### src/rtl/fetch_unit.sv
// Instruction fetch front end: issues sequential word fetches, buffers responses in a
// small FIFO for the decoder, and handles redirects and misaligned-target halts.
`timescale 1ns/1ps

module fetch_unit #(
    parameter int                    ADDR_WIDTH = 32,
    parameter int                    DATA_WIDTH = 32,
    parameter logic [ADDR_WIDTH-1:0] RESET_PC   = '0,
    parameter int                    BUF_DEPTH  = 4
) (
    input  logic                  clk_i,
    input  logic                  rst_i,
    output logic                  imem_req_o,
    output logic [ADDR_WIDTH-1:0] imem_addr_o,
    input  logic                  imem_rvalid_i,
    input  logic [DATA_WIDTH-1:0] imem_rdata_i,
    input  logic                  redirect_i,
    input  logic [ADDR_WIDTH-1:0] redirect_pc_i,
    output logic                  instr_valid_o,
    input  logic                  instr_ready_i,
    output logic [DATA_WIDTH-1:0] instr_o,
    output logic [ADDR_WIDTH-1:0] instr_pc_o,
    output logic                  fetch_err_o
);

    localparam int PTR_W = (BUF_DEPTH > 1) ? $clog2(BUF_DEPTH) : 1;
    localparam int CNT_W = $clog2(BUF_DEPTH + 1);
    localparam int OCC_W = CNT_W + 1;

    localparam logic [ADDR_WIDTH-1:0] STRIDE    = ADDR_WIDTH'(DATA_WIDTH / 8);
    localparam logic [PTR_W-1:0]      LAST_PTR  = PTR_W'(BUF_DEPTH - 1);
    localparam logic [OCC_W-1:0]      DEPTH_OCC = OCC_W'(BUF_DEPTH);

    typedef enum logic {RUN, HALT} state_t;

    state_t                state;
    logic [ADDR_WIDTH-1:0] fetch_pc;
    logic [ADDR_WIDTH-1:0] req_pc;
    logic                  outstanding;
    logic                  discard;
    logic                  post_rst;
    logic [CNT_W-1:0]      count;
    logic [PTR_W-1:0]      rd_ptr;
    logic [PTR_W-1:0]      wr_ptr;
    logic [ADDR_WIDTH-1:0] pc_mem    [BUF_DEPTH];
    logic [DATA_WIDTH-1:0] instr_mem [BUF_DEPTH];

    logic             running;
    logic             misaligned;
    logic [OCC_W-1:0] occupancy;
    logic             push;
    logic             pop;

    function automatic logic [PTR_W-1:0] ptr_inc(input logic [PTR_W-1:0] ptr);
        return (ptr == LAST_PTR) ? '0 : ptr + PTR_W'(1);
    endfunction

    always_comb begin
        running       = (state == RUN) && !rst_i;
        misaligned    = (redirect_pc_i[1:0] != 2'b00);
        // An in-flight response already owns a buffer slot, so it counts against capacity.
        occupancy     = OCC_W'(count) + OCC_W'(outstanding);
        imem_req_o    = running && !redirect_i && (occupancy < DEPTH_OCC);
        imem_addr_o   = fetch_pc;
        instr_valid_o = running && (count != '0);
        instr_o       = instr_mem[rd_ptr];
        instr_pc_o    = pc_mem[rd_ptr];
        pop           = instr_valid_o && instr_ready_i;
        // The first cycle after reset may still see a response to a pre-reset request.
        push          = running && imem_rvalid_i && !redirect_i && !discard && !post_rst;
        fetch_err_o   = (state == HALT);
    end

    // NOTE: state registers use non-blocking assignments so every flop samples pre-edge values.
    always_ff @(posedge clk_i) begin
        post_rst <= rst_i;
        if (rst_i) begin
            state       <= RUN;
            fetch_pc    <= RESET_PC;
            outstanding <= 1'b0;
            discard     <= 1'b0;
            count       <= '0;
            rd_ptr      <= '0;
            wr_ptr      <= '0;
        end else begin
            outstanding <= imem_req_o || (outstanding && !imem_rvalid_i);
            if (imem_rvalid_i) discard <= 1'b0;
            if (imem_req_o) fetch_pc <= fetch_pc + STRIDE;

            case (state)
                RUN: begin
                    if (redirect_i) begin
                        count  <= '0;
                        rd_ptr <= '0;
                        wr_ptr <= '0;
                        if (misaligned) begin
                            state <= HALT;
                        end else begin
                            fetch_pc <= redirect_pc_i;
                            // Only a response still to come after this cycle must be dropped.
                            discard  <= outstanding && !imem_rvalid_i;
                        end
                    end else begin
                        if (push) wr_ptr <= ptr_inc(wr_ptr);
                        if (pop) rd_ptr <= ptr_inc(rd_ptr);
                        case ({push, pop})
                            2'b10:   count <= count + CNT_W'(1);
                            2'b01:   count <= count - CNT_W'(1);
                            default: ;
                        endcase
                    end
                end
                HALT: begin
                    count  <= '0;
                    rd_ptr <= '0;
                    wr_ptr <= '0;
                end
                default: state <= RUN;
            endcase
        end
    end

    // NOTE: buffer storage and the request PC carry no reset; count and pointers gate every read.
    always_ff @(posedge clk_i) begin
        if (imem_req_o) req_pc <= fetch_pc;
        if (push) begin
            pc_mem[wr_ptr]    <= req_pc;
            instr_mem[wr_ptr] <= imem_rdata_i;
        end
    end

endmodule

### config.mk
export PLATFORM = asap7
export DESIGN_NAME = fetch_unit
export DESIGN_NICKNAME = d
export VERILOG_FILES = /design/src/rtl/fetch_unit.sv
export SDC_FILE = /design/constraint.sdc
export NUM_CORES = 1
export LEC_CHECK = 0
export BUFFER_PORTS_ARGS = -buffer_cell BUFx2_ASAP7_75t_R
export CAP_MARGIN = 20
export CORE_UTILIZATION = 61
export CORNER = TC
export CTS_BUF_LIST = BUFx8_ASAP7_75t_R
export DETAILED_ROUTE_END_ITERATION = 16
export PLACE_DENSITY_LB_ADDON = 0.1
export SLEW_MARGIN = 20
export SYNTH_ARGS = -nofsm -noshare
export SYNTH_HDL_FRONTEND = slang
export SYNTH_SLANG_ARGS = --single-unit
### constraint.sdc
# times in ps, capacitances in fF
create_clock -name clk_i -period 387 [get_ports clk_i]
set_input_delay 38.7 -clock clk_i [delete_from_list [all_inputs] [get_ports clk_i]]
set_output_delay 38.7 -clock clk_i [all_outputs]
set_load 0.5 [all_outputs]
# Word level (Yosys, flattened, before mapping)
# Memory sizes are Yosys's and may differ from the RTL's. A register that Yosys moved wholly into a read port is not among the register bits.
# Cells that the tools add are included.
# Widths: inputs -> output; s select.
[totals] register_bits=75 ram_bits=256 mem_count=2
[op_classes] addsub=6 n_lt_le_gt_ge=1 n_eq_ne=7 mux=28 bitwise=1 reduce_logical=18
[mem_list] name="instr_mem" words=4 width=32 rd=1 rd_ports_with_merged_regs=1 wr=1 line="46" text="logic [DATA_WIDTH-1:0] instr_mem [BUF_DEPTH];"
[mem_list] name="pc_mem" words=4 width=32 rd=1 rd_ports_with_merged_regs=1 wr=1 line="45" text="logic [ADDR_WIDTH-1:0] pc_mem [BUF_DEPTH];"
[op_table] cell="$mux 32" n=4
[op_table] cell="$add 32x3->32 const B" n=1
[op_table] cell="$mux 2" n=10
[op_table] cell="$pmux 3 s2" n=2
[op_table] cell="$logic_and 1x1->1" n=10
[op_table] cell="$mux 1" n=9
[op_table] cell="$pmux 2 s2" n=2
[op_table] cell="$eq 2x2->1 const B" n=3
[op_table] cell="$ne 3x3->1 const B" n=2
[op_table] cell="$logic_not 1->1" n=5
[op_table] cell="$add 2x1->2 const B" n=2
[op_table] cell="$add 3x1->4" n=1
[op_table] cell="$lt 4x3->1 const B" n=1
[op_table] cell="$ne 4x2->1 const B" n=1
[op_table] cell="$add 3x1->3 const B" n=1
[op_table] cell="$mux 3" n=1
[op_table] cell="$reduce_bool 3->1" n=1
[op_table] cell="$sub 3x1->3 const B" n=1
[op_table] cell="$eq 2x1->1 const B" n=1
[op_table] cell="$reduce_bool 2->1" n=1
[op_table] cell="$logic_or 1x1->1" n=1
[op_table] cell="$not 1->1" n=1

# Longest topological paths before layout
# Gate-level depths: netlist of the first run.
[logic_depth] word_depth=10 ltp_mapped=8

# Worst setup path before layout of the first run
# Ideal clock, no wire load.
[synth_path] path_kind="reg2reg" startpoint="register fetch_pc[5], in the netlist imem_addr_o[5]" endpoint="register fetch_pc[29], in the netlist imem_addr_o[29]" arrival_time_ps=282.0 required_time_ps=369.5 path_slack_ps=87.5 stages_incl_launch_ff=7 synth_period_minus_slack_ps=299.5 cell_sequence="DFFHQNx1 -> OR4x1 -> OR4x1 -> BUFx2 -> NOR3x1 -> AND5x1 -> OR3x1"
[synth_via] elab_chain_cells=5
[synth_lines] item="start, declared" line="37" text="logic [ADDR_WIDTH-1:0] fetch_pc;"
[synth_lines] item="start signal, assigned" line="88" text="if (imem_req_o) fetch_pc <= fetch_pc + STRIDE;"
[synth_lines] item="start signal, assigned" line="99" text="fetch_pc <= redirect_pc_i;"
[synth_lines] item="$add 32x3->32 (*)" line="88"
[synth_lines] item="$mux 32 (*)" line="88"
[synth_lines] item="$mux 32" line="96" text="if (misaligned) begin"
[synth_lines] item="$mux 32" line="92" text="if (redirect_i) begin"
[synth_lines] item="$mux 32 (*)" line="90" text="case (state)"
# Mark *: on every way between the ends. The rest lies on a longest branch, timed or not.
# A chain may end at the register's enable or synchronous reset.

==> impl_results.md, run 1 <==
- Outcome: completed
- Share of power burned in combinational logic: 15.9%
- Leakage power: 0.2383 µW
- Simple-gate share of the synthesized area: 22.84%
- Ys async rst share: 0%
- Vias in the first global route: 13560
- Largest family of logic cells by synthesized area: compound AO/OA/AOI/OAI gates
- Syn Inst Count: 1687
- Leading area contributor after synthesis: DFFHQNx1
- First-pass GRT wire length: 6470 µm
- Post-synthesis cell type count: 31
- Slew Limit Fails: 0
- Clock sink total: 321
- Crit-path max FO: 76
- Slowest CP cell: DFFHQNx3
- Hold Path Depth: 3
- Xor/xnor cell area share of the yosys netlist: 1.296%
- Placed Cells: 1895
- Total via count in the routed design: 14610
- Post-DRT Antenna Nets: 0
- Fin util: 69.77%
- Most common cell after layout, fill and taps aside: DFFHQNx1
- Critical Path End Type: output port
- DRT Pass-1 Iters: 4
- DRC Markers: 0
- Average size of a mapped cell: 0.1261 µm²
- Synth Cell Area: 212.7 µm²
- Share of cells above drive strength 1: 34.27%
- Fin Clk Skew: 5.077 ps
- VDD IR max: 0.002704 V
- P&R area growth vs syn: 12.20%
- Worst hold path type: primary input to register
- Core Footprint: 342.0 µm²
- Row count: 68
- Final setup fails: 0
- Largest stage delay, worst path: 80 ps
- Final worst slack: 2.420 ps
- Place WS: 45.66 ps
- Max capacitance violation total: 0
- Routed wire length: 3974 µm
- Worst skew pair latency: 82 ps
- CTS Buf Count: 39
- DR WL/cell: 1.933 µm
- ANT cells: 0
- Clk slew on worst S/H paths: 14 ps
- Internal power: 1746 µW
- CTS tree: built
- Final worst path period share: 99.37%
- Die area: 427.3 µm²
- Share of the synthesized area in the top cell type: 44.01%
- Fin Hold WS: 2.101 ps
- Compound-Gate Fraction of Synth Area: 23.86%
- Startpoint types: register
- Max Buffers Root-to-Sink: 3
- Synthesized-area fraction occupied by adder cells: 0%
- Clock Power Share: 32.2%
- Setup CP Type: register to output port
- Layout Nets: 1966
- Pwr/cell area: 9553 nW/µm²
- R2r worst-path depth: 6
- F_max: 2600 MHz
- Sw Pwr: 533.9 µW
- Main area contributors after synthesis: DFFHQNx1 44%, AO21x1 11%, NAND2x1 6.5%, AND2x2 5.6%, NOR2x1 5.3%
- Tmin final: 384.6 ps
- Final Wtd Congestion: 0.5390
- Slew headroom: 44.46%
- Sequential share of power: 51.9%
- Switch share: 23.42%
- Initial core utilization: 62.18%
- Fin. Hold Viols: 0
- Top FF cell, synth: DFFHQNx1
- Slew @ Worst Pin: 177.7 ps
- M2 Routed Length: 1603 µm
- Post-DP HPWL: 2506 µm
- Fillers: 1816
- Crit path cell chain: BUFx8 -> OA211x2 -> AO21x1 -> BUFx2
- CP Data Arrival Time: 346 ps
- Die height: 20.67 µm
- Vias per inst: 7.104
- YS warnings: 1
- DR iter-0 viols: 278
- Global route overflow: 0
- H-Tree Depth: 2
- M4 wire length: 409 µm
- Number of I/O pins: 168
- Register area share after synthesis: 44.01%
- Yosys reg bits: 321
- Die Span X: 20.67 µm
- WP data required: 348 ps
- Most frequent cells in the layout: 317 x DFFHQNx1, 265 x AO21x1, 260 x BUFx2
- Port bufs: 163
- Fin cells: 2056
- Root buf cell: BUFx8
- GRT Util Overall: 11.17%
- Routed wl M3: 1873 µm
- Largest net degree at the start of global routing: 95
-- layer usage --
metal	vias up	share of wire, %	global-route usage [%]
M1	5963	-	-
M2	7747	40	26.85
M3	781	47	22.39
M4	115	10	3.113
M5	0	2.2	2.112
M6	0	0	0
M7	-	0	0
-- power by group through the flow --
| stage | logic, µW | registers (µW) | clock network, µW |
|---|---|---|---|
| 3_3_place_gp | 345 | 1210 | 0 |
| 4_1_cts | 366 | 1180 | 739 |
| 6_report | 363 | 1180 | 733 |
| 2_1_floorplan | 248 | 1200 | 0 |
| 5_1_grt | 386 | 1190 | 769 |
| 3_5_place_dp | 348 | 1210 | 0 |
-- what timing repair did --
action	4_1_cts	5_1_grt
gates resized for setup	0	4
endpoints found under the setup margin	0	15
hold buffers	95	2
setup buffers	0	0
endpoints found under the hold margin	149	3
-- path summary, 6_finish.rpt --
kind | from | slack, ps | end
max | register | 2 | instr_o[24]
min | imem_rdata_i[0] | 2 | instr_mem[2][0]$_DFFE_PP_
max reg2reg | count[1]$_SDFFE_PP0P_ | 41 | req_pc[16]$_DFFE_PP_
min reg2reg | pc_mem[2][11]$_DFFE_PP_ | 54 | pc_mem[2][11]$_DFFE_PP_
-- cells by family (layout without fill, tap and decap cells) --
group                     after synthesis  count (layout)
AOI/OAI and AO/OA                     512             512
DFF                                   321             321
xor gates and xnor gates               17              17
other                                   1               4
and+or+nand+nor                       542             542
buffers and inverters                 294             524
-- sequential cells by signal, summed over array words and instances, names as in the netlist, named ones only --
name and count:
instr_mem 128, pc_mem 120, imem_addr_o 30, req_pc 30, count 3, rd_ptr 2, wr_ptr 2, discard 1
fetch_err_o 1, outstanding 1, post_rst 1
-- Yosys cell counts, drive strengths merged (34+ instances only) --
library cell    n
AND2          135
INV           173
NAND2         158
BUF           121
DFFHQN        321
OA21           97
NOR2          129
AND3           34
OA211          64
OR3            36
AO21          265
AOI21          67
-- area by class of cell --
| cell class | count | area (µm²) | share of cell area [%] |
|---|---|---|---|
| Multi-Input combinational cell | 1071 | 102.1 | 42.78 |
| Sequential cell | 321 | 93.68 | 39.26 |
| Timing Repair Buffer | 287 | 22.39 | 9.385 |
| Clock buffer | 45 | 7.873 | 3.299 |
| Inverter | 173 | 7.625 | 3.195 |
| Tap cell | 136 | 3.966 | 1.662 |
| Clock inverter | 19 | 0.8311 | 0.3483 |
| Tie cell | 4 | 0.1750 | 0.07332 |
-- critical path, delay by kind of cell (launching register included) --
kind                   cells  cell delay [ps]
AO/OA/AOI/OAI              2               83
flip-flops                 1               80
buffers and inverters      2               67
-- through the flow --
step | total power [µW] | TNS [ps] | cell area [µm²]
after global placement | 1557 | 0 | 222.8
after floorplan | 1452 | 0 | 212.8
after detailed placement | 1561 | 0 | 222.8
after global routing | 2341 | -0.5579 | 238.6
after CTS | 2289 | 0 | 238.4
final | 2280 | 0 | 238.6
Note: power is estimated with default switching activity, not from simulation.
==> inputs of run 2 (changes only) <==
- ABC_CLOCK_PERIOD_IN_PS: unset -> 387
- REMOVE_ABC_BUFFERS: unset -> 1
==> run 2 against run 1 <==
- the flow now finishes with violations (negative setup slack)
- non-clock buffer count increased by 3
- register-to-register slack improved by 7 ps
- sequential power is essentially flat
- global-route usage rose by 0.35 points
- critical endpoint is now instr_pc_o[30]
- largest power group unchanged
==> impl_results.md, run 2 (synthesis gave the netlist of run 1 again) <==
- Outcome: finished, violations left
- Failing checks: negative setup slack
- Final setup fails: 4
- Tot Pwr: 2285 µW
- Clk slew on worst S/H paths: 15 ps
- Worst skew pair latency: 83 ps
- Worst R2R Setup Slack: 49 ps
- First-pass GRT wire length: 6641 µm
- Slew headroom: 45.59%
- Fin. Hold Viols: 0
- CP Data Arrival Time: 350 ps
- DRC Markers: 0
- Row count: 68
- VDD IR max: 0.002700 V
- Die area: 427.3 µm²
- Max capacitance violation total: 0
- Setup bufs post-CTS: 0
- Area after DPL: 222.7 µm²
- Share of cells above drive strength 1: 34.41%
- End of the worst hold path: instr_mem[1][10]$_DFFE_PP_
- Port bufs: 163
- RR Endpoint: imem_addr_o[24]$_SDFF_PP0_
- F_max: 2570 MHz
- Reg2reg start: count[1]$_SDFFE_PP0P_
- Final Wtd Congestion: 0.5698
- Final worst slack: -2.160 ps
- Total via count in the routed design: 14880
- Leakage power: 0.2380 µW
- Most frequent cells in the layout: 317 x DFFHQNx1, 265 x AO21x1, 263 x BUFx2
- Fin Clk Skew: 5.952 ps
- H-Tree Depth: 2
- Setup CP Type: register to output port
- DR iter-0 viols: 342
- Slowest CP cell: DFFHQNx3
- Vias per inst: 7.225
- Final worst path period share: 100.6%
- GRT Util Overall: 11.52%
- Tmin final: 389.2 ps
- WP data required: 348 ps
- Regs by FF count: instr_mem x128, pc_mem x120
- Post-DRT Antenna Nets: 0
- DR WL/cell: 1.996 µm
- DRT Pass-1 Iters: 4
- Routed wire length: 4111 µm
- Register with the most flip-flops: instr_mem
- Global route overflow: 0
- Largest stage delay, worst path: 75 ps
- P&R area growth vs syn: 12.28%
- Cell area after layout: 238.8 µm²
- Hold path start: imem_rdata_i[10]
- Die height: 20.67 µm
- Crit-path max FO: 74
- Root buf cell: BUFx8
- Most common cell after layout, fill and taps aside: DFFHQNx1
- Clock sink total: 321
- RSZ-0062 raised after global routing: no
- Largest net degree at the start of global routing: 106
- Critical Path End Type: output port
- Post-DP HPWL: 2590 µm
- R2r worst-path depth: 6
- Pwr/cell area: 9567 nW/µm²
- CTS tree: built
- Number of I/O pins: 168
- Slew @ Worst Pin: 174.1 ps
- Die Span X: 20.67 µm
- Startpoint types: register
- Core Footprint: 342.0 µm²
- ANT cells: 0
- Worst hold path type: primary input to register
- Slew Limit Fails: 0
- Initial core utilization: 62.18%
- Max Buffers Root-to-Sink: 3
- Crit path cell chain: BUFx8 -> OA211x2 -> AO21x1 -> BUFx2
- Layout Nets: 1969
- CTS Buf Count: 39
- Place WS: 50.19 ps
- Largest register FFs: 128
- Hold Path Depth: 3
- Vias in the first global route: 13720
-- run 2: power by group --
group / internal, µW / switching (µW)
registers: 1120 / 58.6
logic: 223 / 142
clock network: 401 / 338
-- run 2: area by class of cell --
class | count | area, µm²
Sequential cell | 321 | 93.68
Inverter | 173 | 7.611
Timing Repair Buffer | 290 | 22.50
Tie cell | 4 | 0.1750
Multi-Input combinational cell | 1071 | 102.1
Clock inverter | 20 | 0.9040
Fill cell | 1824 | 103.3
Clock buffer | 45 | 7.873
Tap cell | 136 | 3.966
-- run 2: per-stage QoR --
step | std cells | TNS [ps] | util [%] | hold WS, ps
after global routing | 2060 | 0 | 69.81 | 0.03671
final | 2060 | -6.017 | 69.81 | 2.228
after detailed placement | 1895 | 0 | 65.10 | 54.86
after CTS | 2057 | 0 | 69.73 | 0.03034
after floorplan | 1569 | -84272 | - | 28.09
after global placement | 1895 | 0 | 65.10 | 54.34
-- run 2: how the worst max path moves through the flow --
stage                                  to  slack, ps
3_3_place_gp   imem_addr_o[30]$_SDFF_PP0_         52
5_1_grt                    instr_pc_o[23]        0.6
6_report                   instr_pc_o[30]         -2
3_5_place_dp   imem_addr_o[24]$_SDFF_PP0_         50
4_1_cts                        imem_req_o          6
2_1_floorplan                  instr_o[0]       -646
-- run 2: layer usage --
metal	routed length, µm	vias up	part of all wire [%]	GRT usage (%)
M1	-	5969	-	-
M2	1608	7937	39	27.60
M3	1941	839	47	23.11
M4	452	137	11	3.094
M5	109	2	2.7	2.338
M6	0	0	0	0
M7	0	-	0	0
-- run 2: repair_timing --
action,CTS,global route
hold buffers,97,3
resized for setup,0,3
endpoints found under the setup margin,0,23
hold endpoints to repair,150,4
-- run 2: worst max-delay path, delay by kind of cell (launching register included) --
family | cells | cell delay, ps
AOI/OAI and AO/OA | 2 | 82
DFF | 1 | 75
buffers and inverters | 2 | 65
==> inputs of run 3 (changes only) <==
- ABC_CLOCK_PERIOD_IN_PS: 387 -> 355
- CORE_ASPECT_RATIO: unset -> 0.7
- CORE_UTILIZATION: 61 -> 55
- clock period: 387 -> 355 ps (I/O delays scaled with it)
==> run 3 against run 2 <==
- the flow now finishes without violations
- register-to-register slack worse by 25 ps
- global-route usage down 0.51 points
- sequential power up 9%
- clock skew increased by 0.30 ps
- count of clock-buffer cells in the layout is 5 higher
- final cell count is 1.3% higher
- sequential share of layout area decreased by 1.1 points
- worst setup slack gained 5.1 ps
- first-iteration DRC count grew 3.5%
- worst hold slack gained 0.055 ps
- clock power is 18% higher
- utilization fell by 5.0 points
==> impl_results.md, run 3 (synthesis gave the netlist of run 1 again) <==
- Outcome: completed
- Worst R2R Setup Slack: 23 ps
- Tmin final: 352.1 ps
- R2r worst-path depth: 5
- CTS Buf Count: 38
- Die Span X: 25.50 µm
- Die height: 18.45 µm
- Setup CP Type: register to output port
- DRT Pass-1 Iters: 6
- Crit-path max FO: 22
- Post-DRT Antenna Nets: 0
- Leakage power: 0.2580 µW
- M4 wire length: 466 µm
- Number of I/O pins: 168
- Slew headroom: 41.62%
- Fin Clk Skew: 6.249 ps
- GRT Util Overall: 11.01%
- Hold Path Depth: 4
- End of the worst hold path: imem_addr_o[4]$_SDFF_PP0_
- Regs by FF count: instr_mem x128, pc_mem x120
- Clk slew on worst S/H paths: 16 ps
- Total via count in the routed design: 15520
- ANT cells: 0
- Cell area after layout: 245.9 µm²
- P&R area growth vs syn: 15.63%
- Critical Path End Type: output port
- Fin Hold WS: 2.283 ps
- Routed wire length: 4649 µm
- Fin. Hold Viols: 0
- Vias in the first global route: 13680
- Final Wtd Congestion: 0.5598
- Worst skew pair latency: 84 ps
- Setup_tns: 0 ps
- Largest register FFs: 128
- Slew @ Worst Pin: 186.8 ps
- VDD IR max: 0.004330 V
- Initial core utilization: 56.02%
- Port bufs: 163
- Die area: 470.6 µm²
- Final setup fails: 0
- Slew Limit Fails: 0
- Max capacitance violation total: 0
- Reg2reg start: imem_addr_o[3]$_SDFFE_PP0P_
- Most frequent cells in the layout: 319 x DFFHQNx1, 265 x AO21x1, 263 x BUFx2
- Most common cell after layout, fill and taps aside: DFFHQNx1
- Clock sink total: 321
- Root buf cell: BUFx8
- Share of cells above drive strength 1: 36.06%
- WP data required: 320 ps
- Global route overflow: 0
- Fillers: 2007
- First-pass GRT wire length: 6794 µm
- Register with the most flip-flops: instr_mem
- Worst hold path type: primary input to register
- Max Buffers Root-to-Sink: 3
- Pwr/cell area: 10410 nW/µm²
- DR WL/cell: 2.229 µm
- Largest net degree at the start of global routing: 93
- Hold path start: redirect_pc_i[4]
- Layout Nets: 2006
- H-Tree Depth: 2
- DRC Markers: 0
- M2 Routed Length: 1864 µm
- Row count: 60
- Final worst path period share: 99.19%
- Core Footprint: 379.7 µm²
- Post-DP HPWL: 2745 µm
- Startpoint types: register
- CP Data Arrival Time: 317 ps
- CTS tree: built
- RR Endpoint: imem_addr_o[28]$_SDFF_PP0_
- Routed wl M3: 2148 µm
- Area after DPL: 222.8 µm²
- Vias per inst: 7.438
- F_max: 2840 MHz
- RSZ-0062 raised after global routing: yes
- DR iter-0 viols: 354
==> run 3: final cells by class <==
| class | count | area [µm²] | share of cell area [%] |
|---|---|---|---|
| clock buffers | 50 | 8.748 | 3.557 |
| flip-flops and latches | 321 | 93.65 | 38.08 |
| multi-input cells | 1071 | 102.1 | 41.54 |
| repair buffers | 328 | 29.10 | 11.83 |
| tie cells | 4 | 0.1750 | 0.07114 |
| clock inverters | 19 | 0.9477 | 0.3854 |
| well taps | 120 | 3.499 | 1.423 |
| inverters | 173 | 7.655 | 3.113 |
==> run 3: layer usage <==
layer | part of all wire (%) | vias up | track usage, %
M7 | 0 | - | 0
M6 | 0 | 0 | 0
M5 | 3.6 | 0 | 2.912
M4 | 10 | 185 | 2.650
M3 | 46 | 939 | 21.47
M2 | 40 | 8343 | 26.93
M1 | - | 6049 | -
==> run 3: worst max-delay path, stage by stage, from the launching register on <==
cell and delay [ps]:
DFFHQNx3 75, BUFx6f 28, BUFx6f 22, BUFx12f 25, OA211x2 34, AO21x1 22, BUFx2 20
==> run 3: repair_timing <==
item,4_1_cts,5_1_grt
hold endpoints to repair,159,1
hold buffers,108,1
setup endpoints to repair,51,59
pin swaps,10,24
cloned,0,13
setup buffers,1,8
gates resized for setup,15,31
==> run 3: report_power, final <==
| group | switching, µW | total [µW] | internal [µW] |
|---|---|---|---|
| registers | 63.2 | 1290 | 1220 |
| clock network | 383 | 869 | 486 |
| logic | 158 | 406 | 248 |
| total | 604 | 2560 | 1960 |
==> run 3: worst max path at each step <==
| stage | startpoint | to |
|---|---|---|
| 2_1_floorplan | register | instr_o[0] |
| 3_3_place_gp | imem_addr_o[3]$_SDFFE_PP0P_ | imem_addr_o[28]$_SDFF_PP0_ |
| 3_5_place_dp | imem_addr_o[3]$_SDFFE_PP0P_ | imem_addr_o[28]$_SDFF_PP0_ |
| 4_1_cts | register | instr_o[12] |
| 5_1_grt | register | instr_pc_o[27] |
| 6_report | register | instr_pc_o[16] |
==> run 3: metrics by stage <==
step	std cells	setup slack, ps	power, µW	utilization (%)
floorplan	1569	-674.8	1578	-
global placement	1886	34.25	1700	58.67
detailed placement	1886	26.81	1702	58.67
CTS	2064	-8.315	2571	63.44
global route	2086	-8.722	2631	64.77
finish	2086	2.891	2561	64.77
